### src/rtl/uart_tx_periph_if.sv
//------------------------------------------------------------------------------
// uart_tx_periph_if : data-bus slave port of the UART transmitter peripheral
// Revision: 1.0
//------------------------------------------------------------------------------
`default_nettype none

interface uart_tx_periph_if;
  logic        sel;
  logic        we;
  logic [1:0]  addr;
  logic [31:0] wdata;
  logic [31:0] rdata;

  modport master (output sel, output we, output addr, output wdata, input rdata);
  modport slave  (input sel, input we, input addr, input wdata, output rdata);
endinterface

`default_nettype wire

### src/rtl/uart_tx_periph.sv
//------------------------------------------------------------------------------
// uart_tx_periph : memory-mapped 8N1 UART transmitter with a write FIFO
// Revision: 1.0
//------------------------------------------------------------------------------
`default_nettype none

module uart_tx_periph #(
  parameter int CLK_DIV    = 434,
  parameter int FIFO_DEPTH = 16
) (
  input  wire logic          clk,
  input  wire logic          rst_n,
  uart_tx_periph_if.slave    bus,
  output logic               tx,
  output logic               tx_busy,
  output logic               irq_empty
);

  localparam int AW = $clog2(FIFO_DEPTH);
  localparam int BW = $clog2(CLK_DIV);
  localparam logic [BW-1:0] C_BAUD_RELOAD = BW'(CLK_DIV - 1);
  localparam logic [AW:0]   C_DEPTH       = (AW + 1)'(FIFO_DEPTH);

  typedef enum logic [1:0] {
    ST_IDLE  = 2'd0,
    ST_START = 2'd1,
    ST_DATA  = 2'd2,
    ST_STOP  = 2'd3
  } state_t;

  state_t          r_state;
  logic [BW-1:0]   r_baud;
  logic [2:0]      r_bit_idx;
  logic [7:0]      r_shift;

  logic [7:0]      r_mem [FIFO_DEPTH];
  logic [AW-1:0]   r_wr_ptr;
  logic [AW-1:0]   r_rd_ptr;
  logic [AW:0]     r_count;
  logic            r_overflow;

  logic            w_empty;
  logic            w_full;
  logic            w_wr_txdata;
  logic            w_wr_status;
  logic            w_push;
  logic            w_pop;
  logic            w_baud_done;
  logic [31:0]     w_status;
  logic            w_unused;

  assign w_empty     = (r_count == '0);
  assign w_full      = (r_count == C_DEPTH);
  assign w_wr_txdata = bus.sel & bus.we & (bus.addr == 2'd0);
  assign w_wr_status = bus.sel & bus.we & (bus.addr == 2'd1);
  assign w_push      = w_wr_txdata & ~w_full;
  assign w_baud_done = (r_baud == '0);
  // Must match exactly the cases where the FSM loads r_shift from the FIFO head.
  assign w_pop       = ~w_empty & ((r_state == ST_IDLE) |
                                   ((r_state == ST_STOP) & w_baud_done));

  assign tx_busy   = (r_state != ST_IDLE) | ~w_empty;
  assign irq_empty = (r_state == ST_IDLE) & w_empty;

  assign w_status = {16'h0000, 8'(r_count), 4'h0, r_overflow, w_empty, w_full, tx_busy};
  assign w_unused = ^bus.wdata[31:8];

  always_ff @(posedge clk) begin
    if (w_push) begin
      r_mem[r_wr_ptr] <= bus.wdata[7:0];
    end
  end

  always_ff @(posedge clk or negedge rst_n) begin
    if (!rst_n) begin
      r_wr_ptr   <= '0;
      r_rd_ptr   <= '0;
      r_count    <= '0;
      r_overflow <= 1'b0;
    end else begin
      if (w_push) begin
        r_wr_ptr <= r_wr_ptr + AW'(1);
      end
      if (w_pop) begin
        r_rd_ptr <= r_rd_ptr + AW'(1);
      end
      case ({w_push, w_pop})
        2'b10:   r_count <= r_count + (AW + 1)'(1);
        2'b01:   r_count <= r_count - (AW + 1)'(1);
        default: r_count <= r_count;
      endcase
      // Full is judged on the pre-edge count, so a same-edge pop never rescues the byte.
      if (w_wr_txdata & w_full) begin
        r_overflow <= 1'b1;
      end else if (w_wr_status & bus.wdata[3]) begin
        r_overflow <= 1'b0;
      end
    end
  end

  always_ff @(posedge clk or negedge rst_n) begin
    if (!rst_n) begin
      bus.rdata <= 32'h0;
    end else if (bus.sel & ~bus.we) begin
      bus.rdata <= (bus.addr == 2'd1) ? w_status : 32'h0;
    end
  end

  always_ff @(posedge clk or negedge rst_n) begin
    if (!rst_n) begin
      r_state   <= ST_IDLE;
      r_baud    <= '0;
      r_bit_idx <= '0;
      r_shift   <= '0;
      tx        <= 1'b1;
    end else begin
      case (r_state)
        ST_IDLE: begin
          tx <= 1'b1;
          if (!w_empty) begin
            r_shift <= r_mem[r_rd_ptr];
            r_baud  <= C_BAUD_RELOAD;
            tx      <= 1'b0;
            r_state <= ST_START;
          end
        end
        ST_START: begin
          if (w_baud_done) begin
            r_baud    <= C_BAUD_RELOAD;
            r_bit_idx <= 3'd0;
            tx        <= r_shift[0];
            r_state   <= ST_DATA;
          end else begin
            r_baud <= r_baud - BW'(1);
          end
        end
        ST_DATA: begin
          if (w_baud_done) begin
            r_baud <= C_BAUD_RELOAD;
            if (r_bit_idx == 3'd7) begin
              tx      <= 1'b1;
              r_state <= ST_STOP;
            end else begin
              r_bit_idx <= r_bit_idx + 3'd1;
              tx        <= r_shift[r_bit_idx + 3'd1];
            end
          end else begin
            r_baud <= r_baud - BW'(1);
          end
        end
        ST_STOP: begin
          if (w_baud_done) begin
            if (!w_empty) begin
              r_shift <= r_mem[r_rd_ptr];
              r_baud  <= C_BAUD_RELOAD;
              tx      <= 1'b0;
              r_state <= ST_START;
            end else begin
              r_state <= ST_IDLE;
            end
          end else begin
            r_baud <= r_baud - BW'(1);
          end
        end
        default: begin
          tx      <= 1'b1;
          r_state <= ST_IDLE;
        end
      endcase
    end
  end

endmodule

`default_nettype wire
### src/flat_wrapper.sv
// flat-port wrapper written by rule: the top's interface ports become plain ports
module uart_tx_periph_flat 
#(
  parameter int CLK_DIV    = 434,
  parameter int FIFO_DEPTH = 16
)
  (clk, rst_n, tx, tx_busy, irq_empty, bus_sel, bus_we, bus_addr, bus_wdata, bus_rdata);
  uart_tx_periph_if bus_i ();
  input  wire logic clk;
  input  wire logic rst_n;
  output logic tx;
  output logic tx_busy;
  output logic irq_empty;
  input wire logic [$bits(bus_i.sel)-1:0] bus_sel;
  input wire logic [$bits(bus_i.we)-1:0] bus_we;
  input wire logic [$bits(bus_i.addr)-1:0] bus_addr;
  input wire logic [$bits(bus_i.wdata)-1:0] bus_wdata;
  output wire logic [$bits(bus_i.rdata)-1:0] bus_rdata;
  assign bus_i.sel = bus_sel;
  assign bus_i.we = bus_we;
  assign bus_i.addr = bus_addr;
  assign bus_i.wdata = bus_wdata;
  assign bus_rdata = bus_i.rdata;
  uart_tx_periph #(.CLK_DIV(CLK_DIV), .FIFO_DEPTH(FIFO_DEPTH)) u_core (.clk(clk), .rst_n(rst_n), .bus(bus_i), .tx(tx), .tx_busy(tx_busy), .irq_empty(irq_empty));
endmodule
### config.mk
export PLATFORM = asap7
export DESIGN_NAME = uart_tx_periph_flat
export DESIGN_NICKNAME = d
export VERILOG_FILES = /design/src/rtl/uart_tx_periph_if.sv /design/src/rtl/uart_tx_periph.sv /design/src/flat_wrapper.sv
export SDC_FILE = /design/constraint.sdc
export NUM_CORES = 1
export LEC_CHECK = 0
export ABC_AREA = 1
export BUFFER_PORTS_ARGS = -buffer_cell BUFx2_ASAP7_75t_R
export CORE_MARGIN = 1
export CORE_UTILIZATION = 50
export CORNER = TC
export DETAILED_ROUTE_END_ITERATION = 10
export GPL_TIMING_DRIVEN = 0
export HOLD_SLACK_MARGIN = 8.0
export PLACE_DENSITY = 0.82
export SYNTH_ARGS = -nofsm -noshare
export SYNTH_HDL_FRONTEND = slang
export SYNTH_SLANG_ARGS = --single-unit
### constraint.sdc
# times in ps, capacitances in fF
create_clock -name clk -period 525 [get_ports clk]
set_clock_uncertainty 15 [all_clocks]
set_input_delay 0 -clock clk [delete_from_list [all_inputs] [get_ports clk]]
set_output_delay 0 -clock clk [all_outputs]
set_load 1 [all_outputs]
; ---- After elaboration in Yosys (flattened, before gate mapping)
; Memory sizes are Yosys's and may differ from the RTL's.
; Index checks and enable logic that the tools add are counted.
[op_classes]
eq_ne = 15
n_bitwise = 15
order_cmp = 1
n_mux = 33
n_reduce_logical = 14
addsub = 6
[ops]
columns = operator, n
row1 = $mux W9, 3
row2 = $pmux W9 S3, 1
row3 = $mux W8, 2
row4 = $pmux W8 S2, 1
row5 = $mux W13, 1
row6 = $mux W1, 12
row7 = $and A1 B1 Y1, 10
row8 = $mux W2, 5
row9 = $pmux W5 S2, 1
row10 = $reduce_bool A2 Y1, 5
row11 = $logic_not A9 Y1, 1
row12 = $mux W3, 3
row13 = $sub A9 B1 Y9 const B, 1
row14 = $add A4 B1 Y4 const B, 2
row15 = $ne A2 B1 Y1 const B, 4
row16 = $pmux W2 S4, 1
row17 = $reduce_and A4 Y1, 2
row18 = $eq A2 B1 Y1 const B, 3
row19 = $eq A2 B2 Y1 const B, 3
row20 = $ne A2 B2 Y1 const B, 3
row21 = $pmux W3 S2, 1
row22 = $add A5 B1 Y5 const B, 1
row23 = $eq A5 B5 Y1 const B, 1
row24 = $logic_not A5 Y1, 1
row25 = 12 further kinds, 16
[word_totals]
out_inout_bits = 35
mem_bits_rw = 128
ff_bits = 69
mem_count = 1
word_cells = 95
inputBits = 38
[mem_list]
columns = memory, depth, width, rd, rd_ports_with_merged_regs, wr, line
row1 = u_core.r_mem, 16, 8, 1, 0, 1, uart_tx_periph.sv:36  ; logic [7:0] r_mem [FIFO_DEPTH];

; ---- Depth between registers and ports, before layout
; Gate-level depths: netlist (run 1).
[depth]
ltp_word = 6
mapped_depth = 15
ltp_nobuf = 15

; ---- Worst setup path before layout (run 1)
; Ideal clock, no wire load.
[synth_timing]
path_type = register to register
start = reg u_core.r_state[1]
end = reg u_core.r_count[3]
t_arrival_ps = 429.6
path_buffers = 0
period_less_slack_ps = 466.6
slack_ps = 58.4
setup_ps = 22.0
path_stages_with_launch = 16
t_required_ps = 488.0
path_cell_list = DFFASRHQNx1 > INVx4 > NAND2x2 > NAND2x2 > OAI21x1 > AOI21x1 > NAND2x2 > INVx1 > FAx1 > INVx1 > FAx1 > XOR2x2 > INVx1 > NOR3x1 > NOR2x1 > NAND2x2
[synth_between]
elab_chain_cells = 6
elab_cells_between_ends = 9
cone_classes = 3 x eq/ne / 1 x mux / 3 x bitwise / 2 x reduce/logical
[synth_rtl]
columns = item, line
row1 = "start, declared", uart_tx_periph.sv:31  ; state_t r_state;
row2 = "start signal, assigned", uart_tx_periph.sv:111  ; r_state <= ST_IDLE;
row3 = "start signal, assigned", uart_tx_periph.sv:124  ; r_state <= ST_START;
row4 = "start signal, assigned", uart_tx_periph.sv:132  ; r_state <= ST_DATA;
row5 = $eq A2 B2 Y1, uart_tx_periph.sv:60  ; ((r_state == ST_STOP) & w_baud_done));
row6 = $and A1 B1 Y1, uart_tx_periph.sv:60
row7 = $or A1 B1 Y1 (*), uart_tx_periph.sv:59  ; assign w_pop = ~w_empty & ((r_state == ST_IDLE) |
row8 = $and A1 B1 Y1 (*), uart_tx_periph.sv:59
row9 = $eq A2 B1 Y1 / $eq A2 B2 Y1 (equally long branches), uart_tx_periph.sv:87  ; case ({w_push, w_pop})
row10 = $pmux W5 S2 / $reduce_bool A2 Y1 (equally long branches), --
row11 = "end signal, assigned", uart_tx_periph.sv:88  ; 2'b10: r_count <= r_count + (AW + 1)'(1);
row12 = "end signal, assigned", uart_tx_periph.sv:89  ; 2'b01: r_count <= r_count - (AW + 1)'(1);
row13 = "end signal, assigned", uart_tx_periph.sv:90  ; default: r_count <= r_count;
row14 = "end, declared", uart_tx_periph.sv:39  ; logic [AW:0] r_count;
; Mark *: on every way between the ends. The rest lies on a longest branch, timed or not.
; A chain may end at the register's enable or synchronous reset.

; ---- Worst setup path in the final report (run 1)
[layout_timing]
start = reg u_core.r_state[0]
end = reg u_core.r_count[3]
; The elaborated chain is that of the path after synthesis.

==> flow_summary.toml, run 1 <==
[place]
placed_cells = 1167
dp_hpwl_mm = 1.94
port_buffers = 17
gp_congestion = 0.591

[grt]
grt_overflow = 0
first_global_vias = 8037
grt_use_total_pct = 9.67
grt_pass1_wl_mm = 4.17
grt_start_max_net_pins = 47

[routing]
routedWlPerCell_um = 2.09
drc = 0
drt_pass1_iterations = 4
routed_wl_mm = 2.67
drtIter0Drc = 149
viasPerCell = 6.99
num_vias = 8944
drtAntennaViolNets = 0

[critical_path]
path_class = "reg2reg"
cp_cell_sequence = "INVx4, NAND2x2, NAND2x2, OAI21x1, AOI21x1, NAND2x2, INVx1, FAx1, INVx1, FAx1, XOR2x2, INVx1, NOR3x1, NOR2x1, NAND2x2"
critical_path.endpoint_type = "flop"
path_max_fanout = 8
required_ps = 576
critPathArrivalTime_ps = 544
max_stage_delay_ps = 85
startpoint_type = "flop"
cpMaxStageDelayCell = "DFFASRHQNx1"
crit_path_frequent_cell = "NAND2x2"

[sta]
fin_crit_sh_pct = 94.0
worstMarginPinSlew_ps = 200
setup_viol = 0
slew_viol_final = 0
hold_viol = 0
max-slew-margin-rel_pct = 37.4
setup_tns_ps = 0
fmax_mhz = 2030
rsz0062_at_grt = "false"
period_needed_ps = 494

[cts]
clk_latency_ps = 86
cts_tree = "built"
cts_max_level = 4
clock-root-buffer = "BUFx4"
clock-sinks = 174
clock_path_buffers = 2
cts_inserted_buffers = 17
cts_resized = 0
clkTransAtPathRegs_ps = 18

[synth]
synthTopCellsByArea = "DFFHQNx1, DFFASRHQNx1, OAI21x1, NAND2x1, AO21x1"
ys_ff_latch = 174
synth_top_area_share_pct = 28.1
syn_area_per_cell_um2 = 0.138
ys_seq_area_share_pct = 41.2
synth_area_leader_cell = "DFFHQNx1"
ys.flop_type = "DFFHQNx1"
syn_inst = 963
synth_cell_type_count = 37
yosys_warnings = 1
synth_area_um2 = 133
async_flop_share_pct = 26.4

[die]
die_area_um2 = 335
start_util_pct = 50.4
core_area_um2 = 263
die_h_um = 18.3
die_w_um = 18.3
rows = 60
ioPinCount = 73

[finish]
final_cell_mix = "BUFx2, OAI21x1, NAND2x1, DFFHQNx1, AO21x1"
area_delta_synth_final_pct = 15.2
final_nets = 1186
final_common_cell = "BUFx2"
diodes = 0
drive_above_1_share_pct = 29.3
stdcell_count = 1279

[power_and_ir_drop]
power_leakage_nw = 140
vdd_ir_drop_max_v = 0.00563
power_density_nw_per_um2 = 11600

[worst_hold_path]
hold_path.class = "in2reg"

[outcome]
status = "completed"

[flow_run]
cap_violations = 0
==> critical path: cells and delay by family, from the launching register on <==
| kind | cells | cell delay, ps |
|---|---|---|
| buf+inv | 4 | 91 |
| flops | 1 | 85 |
| compound gates | 2 | 62 |
| xor+xnor | 1 | 42 |
| simple gates | 6 | 118 |
| fa+ha+maj | 2 | 52 |
==> path summary, 6_finish.rpt <==
kind | from | to | slack (ps) | cells past startpoint
worst max-delay path | u_core.r_state[0]$_DFFE_PN0P_ | u_core.r_count[3]$_DFFE_PN0P_ | 31 | 15
worst min-delay path | bus_wdata[6] | u_core.r_mem[11][6]$_DFFE_PP_ | 8 | 7
worst max register to register | u_core.r_state[0]$_DFFE_PN0P_ | u_core.r_count[3]$_DFFE_PN0P_ | 31 | 15
worst min register to register | u_core.r_mem[7][7]$_DFFE_PP_ | u_core.r_mem[7][7]$_DFFE_PP_ | 36 | 1
max in group asynchronous | rst_n | u_core.tx$_DFFE_PN1P_ | 389 | 6
min in group asynchronous | rst_n | u_core.r_baud[7]$_DFF_PN0_ | 15 | 6
==> power breakdown <==
group / internal (mW) / switching, mW / leakage [nW]
logic: 0.336 / 0.412 / 94.4
clock network: 0.249 / 0.150 / 9.62
registers: 0.550 / 0.0819 / 35.5
total: 1.14 / 0.644 / 140
==> cell usage after synthesis (2+ instances only) <==
cell	count
AND2x4	16
XNOR2x2	2
NAND3x1	5
BUFx3	6
OR3x1	11
NAND2x2	11
AO21x1	111
AO32x1	5
OAI21x1	147
INVx1	51
INVx2	3
NAND2x1	145
BUFx6f	5
XOR2x2	9
BUFx12f	8
NOR2x2	3
NOR2x1	40
DFFHQNx1	128
NOR3x1	2
BUFx2	64
AND3x1	4
AND3x4	2
DFFASRHQNx1	46
FAx1	2
OA22x2	8
AOI21x1	42
INVx4	2
AO22x1	7
OA21x2	26
AND2x2	45
==> layout make-up <==
cell class,instances,area (um^2)
Fill cell,1260,110
Multi-Input combinational cell,647,67.2
Sequential cell,174,54.8
Buffer,84,8.14
Timing Repair Buffer,97,7.14
Clock buffer,29,6.20
Tap cell,120,3.50
Tie cell,69,3.02
Inverter,56,2.58
Clock inverter,3,0.481
==> metal layers <==
layer / global-route usage, % / routed length, um
M2: 23.3 / 994
M6: 0 / 0
M7: 0 / 0
M5: 1.44 / 30
M3: 20.0 / 1360
M4: 2.28 / 294
==> through the flow <==
step / util [%] / setup WS (ps) / hold slack (ps) / total power, mW / cell area, um^2
CTS: 57.9 / 8.65 / 8.41 / 1.77 / 153
global placement: 53.3 / 22.4 / 28.2 / 1.35 / 140
floorplan: - / 58.4 / -41.7 / 1.26 / 136
detailed placement: 53.3 / 12.5 / 28.7 / 1.36 / 140
global route: 58.1 / 9.74 / 8.25 / 1.82 / 153
finish: 58.1 / 31.4 / 7.61 / 1.78 / 153
==> what timing repair did <==
| action | 4_1_cts | 5_1_grt |
|---|---|---|
| hold buffers | 74 | 1 |
| setup buffers | 0 | 5 |
| hold endpoints to repair | 193 | 1 |
| setup endpoints to repair | 0 | 1 |
==> registers in the layout, summed over array words and instances (netlist names) <==
signal / cells
u_core.r_mem: 128
u_core.bus.rdata: 9
u_core.r_baud: 9
u_core.r_shift: 8
u_core.r_count: 5
u_core.r_rd_ptr: 4
u_core.r_wr_ptr: 4
u_core.r_bit_idx: 3
u_core.r_state: 2
u_core.r_overflow: 1
u_core.tx: 1
==> kinds of logic after synthesis <==
| family | Yosys count | synth area share, % |
|---|---|---|
| AOI/OAI and AO/OA | 347 | 28.0 |
| and+or+nand+nor | 287 | 21.0 |
| xor gates and xnor gates | 11 | 1.33 |
| other | 2 | 0.0659 |
| adders and majority gates | 2 | 0.307 |
| buffers and inverters | 140 | 8.07 |
| DFF | 174 | 41.2 |
Power figures use the tool's default switching activity.
==> run 2: changes to the inputs <==
- ABC_AREA: 1 -> not set
==> flow_summary.toml, run 2 <==
[die]
die_w_um = 17.9
rows = 58
core_area_um2 = 249
die_area_um2 = 322
die_h_um = 17.9
ioPinCount = 73
start_util_pct = 51.1

[routing]
viasPerCell = 7.11
drtIter0Drc = 267
num_vias = 9124
routedWlPerCell_um = 2.14
routed_wl_mm = 2.74
drt_pass1_iterations = 6
drc = 0
drtAntennaViolNets = 0

[cts]
clk_latency_ps = 89
clock-sinks = 174
clkTransAtPathRegs_ps = 19
post-cts-setup-buffers = 0
clock_path_buffers = 2
cts_tree = "built"
cts_max_level = 4
clock-root-buffer = "BUFx4"
cts_inserted_buffers = 17

[sta]
hold_viol = 0
setup_viol = 0
slew_viol_final = 0
setup_tns_ps = 0
max-slew-margin-rel_pct = 34.8
fmax_mhz = 2130
final.setup.worst_slack_ps = 55.5
worstMarginPinSlew_ps = 209
rsz0062_at_grt = "false"
fin_crit_sh_pct = 89.4
period_needed_ps = 469

[critical_path]
startpoint_type = "flop"
timing.rr.start = "u_core.r_count[2]$_DFFE_PN0P_"
required_ps = 578
r2r-end = "u_core.r_count[3]$_DFFE_PN0P_"
path_class = "reg2reg"
ff2ff_setup_slack_ps = 56
critical_path.endpoint_type = "flop"
rr_worst_depth = 13
critPathArrivalTime_ps = 522
path_max_fanout = 10

[synth]
syn_inst = 966
synth_area_um2 = 127
syn_area_per_cell_um2 = 0.131
synth_top_area_share_pct = 29.4
yosysMostFrequentCell = "NAND2x1"
synth_area_leader_cell = "DFFHQNx1"
ys.flop_type = "DFFHQNx1"
yosys_warnings = 1
ys_seq_area_share_pct = 43.1
synth_commonest_cells = "NAND2x1, DFFHQNx1, INVx1, OA21x2, BUFx2"
synth_cell_type_count = 42
async_flop_share_pct = 26.4
ys_ff_latch = 174
synthTopCellsByArea = "DFFHQNx1, DFFASRHQNx1, NAND2x1, OA21x2, OA211x2"

[finish]
final_common_cell = "BUFx2"
multi_input_area_um2 = 59.5
final_cell_mix = "BUFx2, NAND2x1, DFFHQNx1, INVx1, OA21x2"
top_regs = "u_core.r_mem: 128 flops, u_core.bus.rdata: 9 flops, u_core.r_baud: 9 flops"
regMostFlops = "u_core.r_mem"
final_nets = 1195
area_delta_synth_final_pct = 16.9
final-seq-area_um2 = 54.8
diodes = 0
drive_above_1_share_pct = 38.2
largest_reg_flops = 128
fillers = 1149

[grt]
grt_overflow = 0
first_global_vias = 8361
grt_pass1_wl_mm = 4.28
grt_use_total_pct = 10.4
grt_start_max_net_pins = 47

[power_and_ir_drop]
power_leakage_nw = 139
power_density_nw_per_um2 = 8310
vdd_ir_drop_max_v = 0.00422

[outcome]
status = "completed"

[worst_hold_path]
hold_path.class = "in2async"

[place]
dpl_worst_slack_ps = 68.4
port_buffers = 24
dp_hpwl_mm = 1.87
gp_congestion = 0.659

[flow_run]
cap_violations = 0
## run 2: changes by cell type after synthesis, moves of 13 or more
cell / previous run / this run
OA33x2: 0 / 16
OA211x2: 0 / 67
AO21x1: 111 / 64
NAND2x1: 145 / 172
OAI22x1: 0 / 13
AND2x2: 45 / 12
AND2x4: 16 / 0
AOI21x1: 42 / 8
OA21x2: 26 / 90
OAI21x1: 147 / 13
INVx1: 51 / 105
## run 2: per-stage QoR
stage | util [%] | hold WS, ps | area [um^2] | std cells | power [mW]
global placement | 54.3 | 0.952 | 135 | 1173 | 0.846
detailed placement | 54.3 | 1.88 | 135 | 1173 | 0.850
CTS | 59.7 | 14.0 | 148 | 1284 | 1.23
floorplan | - | -41.7 | 130 | 1033 | 0.815
global route | 59.7 | 14.1 | 148 | 1284 | 1.26
finish | 59.7 | 5.91 | 148 | 1284 | 1.23
## run 2: report_power, final
group,switching (mW),internal [mW],total (mW)
clock network,0.185,0.196,0.381
logic,0.119,0.148,0.268
registers,0.0699,0.515,0.585
## run 2: area by class of cell
class | instances | area share, %
Buffer | 100 | 5.34
Clock buffer | 20 | 2.94
Clock inverter | 12 | 2.19
Inverter | 106 | 3.15
Multi-Input combinational cell | 584 | 40.1
Sequential cell | 174 | 36.9
Tap cell | 116 | 2.28
Tie cell | 69 | 2.03
Timing Repair Buffer | 103 | 5.06
## run 2: worst max path at each step
stage,end,cells past startpoint,slack (ps),start
global route,u_core.r_count[3]$_DFFE_PN0P_,13,44,u_core.r_count[0]$_DFFE_PN0P_
global placement,u_core.r_count[3]$_DFFE_PN0P_,11,73,u_core.r_count[4]$_DFFE_PN0P_
CTS,u_core.r_count[3]$_DFFE_PN0P_,13,64,u_core.r_count[2]$_DFFE_PN0P_
floorplan,u_core.r_count[3]$_DFFE_PN0P_,11,101,u_core.r_count[4]$_DFFE_PN0P_
detailed placement,u_core.r_count[3]$_DFFE_PN0P_,11,68,u_core.r_count[4]$_DFFE_PN0P_
finish,u_core.r_count[3]$_DFFE_PN0P_,13,56,u_core.r_count[2]$_DFFE_PN0P_
## run 2: repair_timing
| item | 4_1_cts | 5_1_grt |
|---|---|---|
| resized for setup | 0 | 0 |
| endpoints found under the hold margin | 189 | 0 |
| hold buffers | 79 | 0 |
## run 2: kinds of logic (layout without fill, tap and decap cells)
kind of cell / after synthesis / count (layout) / share of synthesized area (%)
XOR/XNOR: 13 / 13 / 1.66
AO/OA/AOI/OAI: 284 / 284 / 24.7
adder cells (fa/ha/maj): 2 / 2 / 0.321
AND/OR/NAND/NOR: 285 / 285 / 20.2
buffers and inverters: 206 / 341 / 9.93
flip-flops: 174 / 174 / 43.1
other: 2 / 69 / 0.0689
## run 2: routing by layer
metal / up-vias / global-route usage, % / wire (um)
M3: 603 / 21.3 / 1380
M7: - / 0 / 0
M5: 10 / 2.16 / 68
M4: 89 / 2.87 / 308
M2: 4910 / 24.5 / 979
M6: 0 / 0 / 10
M1: 3512 / - / -
## run 2: critical path: stages, from the launching register on
cell and delay (ps):
DFFASRHQNx1 79, AND4x2 54, AOI211x1 37, BUFx2 32, BUFx6f 22, OR3x2 43, INVx4 15, FAx1 21
INVx1 23, FAx1 25, INVx1 13, OA211x2 27, AO21x1 18, XNOR2x2 24
==> run 3: changes to the inputs <==
- CTS_BUF_LIST: not set -> BUFx4_ASAP7_75t_R BUFx8_ASAP7_75t_R
==> flow_summary.toml, run 3 (synthesized netlist as in run 2, its figures left out) <==
[cts]
cts_tree = "built"
post-cts-setup-buffers = 0
postCtsHoldBufs = 77
cts_inserted_buffers = 17
clock-root-buffer = "BUFx4"
clkTransAtPathRegs_ps = 22
clock-sinks = 174
cts_max_level = 4
cts_resized = 0
clk_latency_ps = 87
clock_path_buffers = 2

[sta]
setup_viol = 0
final.setup.worst_slack_ps = 61.2
setup_tns_ps = 0
hold_viol = 0
worstMarginPinSlew_ps = 217
period_needed_ps = 464
rsz0062_at_grt = "false"
fin_crit_sh_pct = 88.3
max-slew-margin-rel_pct = 32.3
slew_viol_final = 0
fmax_mhz = 2160

[place]
port_buffers = 24
dp_hpwl_mm = 1.87
dpl_worst_slack_ps = 68.4
gp_congestion = 0.659

[die]
die_area_um2 = 322
ioPinCount = 73
core_area_um2 = 249
start_util_pct = 51.1
die_w_um = 17.9
die_h_um = 17.9
rows = 58

[flow_run]
cap_violations = 0

[finish]
diodes = 0
final_common_cell = "BUFx2"
largest_reg_flops = 128
area_delta_synth_final_pct = 15.9
final_nets = 1193
top_regs = "u_core.r_mem: 128 flops, u_core.bus.rdata: 9 flops, u_core.r_baud: 9 flops"
drive_above_1_share_pct = 38.1
regMostFlops = "u_core.r_mem"
fillers = 1180
final_cell_mix = "BUFx2, NAND2x1, DFFHQNx1, INVx1, OA21x2"

[power_and_ir_drop]
p_seq_share_pct = 50.1
intPower_mw = 0.798
power_frac_clock_pct = 27.0
power.total_mw = 1.17
power_leakage_nw = 136
combPwrFrac_pct = 22.9
p_sw_share_pct = 31.5
power.switching_mw = 0.368
power_density_nw_per_um2 = 7920
vdd_ir_drop_max_v = 0.00372

[grt]
grt_overflow = 0
first_global_vias = 8347
grt_use_total_pct = 10.4
grt_pass1_wl_mm = 4.26
grt_start_max_net_pins = 47

[routing]
drc = 0
drtIter0Drc = 247
drt_pass1_iterations = 5
num_vias = 9092
routed_wl_mm = 2.74
drtAntennaViolNets = 0
viasPerCell = 7.09
routedWlPerCell_um = 2.14

[critical_path]
critical_path.endpoint_type = "flop"
path_max_fanout = 7
critPathArrivalTime_ps = 511
startpoint_type = "flop"
required_ps = 573
path_class = "reg2reg"

[outcome]
status = "completed"

[worst_hold_path]
hold_path.class = "in2reg"
-- run 3: changes by cell type in the layout (fill, tap and decap cells not counted) --
cell    previous run  this run
BUFx24             2         0
BUFx4f             3         2
BUFx8              0        17
INVx4              1         3
BUFx10            16         0
BUFx2            179       177
-- run 3: worst max-delay path, cell delays in order, from the launching register on --
cell and delay (ps):
DFFASRHQNx1 81, AND5x1 72, OR3x1 45, OR3x2 37, INVx4 13, FAx1 26
INVx1 22, FAx1 29, INVx1 12, OA211x2 36, AO21x1 24, XNOR2x2 29
-- run 3: worst paths after layout --
kind                                                     from                            end  slack [ps]  cells past startpoint
worst min-delay path                             bus_wdata[3]  u_core.r_mem[14][3]$_DFFE_PP_           8                      6
min in group asynchronous                               rst_n     u_core.r_baud[4]$_DFF_PN0_          10                      6
worst max register to register  u_core.r_count[2]$_DFFE_PN0P_  u_core.r_count[3]$_DFFE_PN0P_          61                     11
worst min register to register  u_core.r_mem[15][0]$_DFFE_PP_  u_core.r_mem[15][0]$_DFFE_PP_          37                      1
max in group asynchronous                               rst_n          u_core.tx$_DFFE_PN1P_         398                      6
worst max-delay path            u_core.r_count[2]$_DFFE_PN0P_  u_core.r_count[3]$_DFFE_PN0P_          61                     11
-- run 3: final cells by class --
| class | instances | area, um^2 | share of cell area [%] |
|---|---|---|---|
| Buffer | 100 | 7.93 | 5.39 |
| Clock buffer | 18 | 3.08 | 2.09 |
| Clock inverter | 14 | 3.43 | 2.33 |
| Inverter | 106 | 4.68 | 3.18 |
| Multi-Input combinational cell | 584 | 59.5 | 40.5 |
| Sequential cell | 174 | 54.8 | 37.2 |
| Tap cell | 116 | 3.38 | 2.30 |
| Tie cell | 69 | 3.02 | 2.05 |
| Timing Repair Buffer | 101 | 7.36 | 5.00 |
-- run 3: power groups by stage --
| stage | Sequential [mW] | Combinational [mW] | Clock [mW] |
|---|---|---|---|
| 6_report | 0.583 | 0.267 | 0.315 |
| 5_1_grt | 0.588 | 0.279 | 0.326 |
| 4_1_cts | 0.583 | 0.265 | 0.316 |
| 3_5_place_dp | 0.597 | 0.253 | 0 |
| 3_3_place_gp | 0.597 | 0.249 | 0 |
| 2_1_floorplan | 0.590 | 0.225 | 0 |
-- run 3: layer usage --
layer | up-vias | routed length [um] | GRT usage [%]
M1 | 3509 | - | -
M5 | 2 | 77 | 2.42
M7 | - | 0 | 0
M4 | 94 | 317 | 2.69
M6 | 0 | 0 | 0
M2 | 4889 | 981 | 24.4
M3 | 598 | 1360 | 21.1
-- run 3: stage by stage --
stage | hold WS, ps | std cells | instance area, um^2 | util [%]
2_1_floorplan | -41.7 | 1033 | 130 | -
3_3_place_gp | 0.952 | 1173 | 135 | 54.3
3_5_place_dp | 1.88 | 1173 | 135 | 54.3
4_1_cts | 8.63 | 1282 | 147 | 59.2
5_1_grt | 8.04 | 1282 | 147 | 59.2
6_report | 8.27 | 1282 | 147 | 59.2
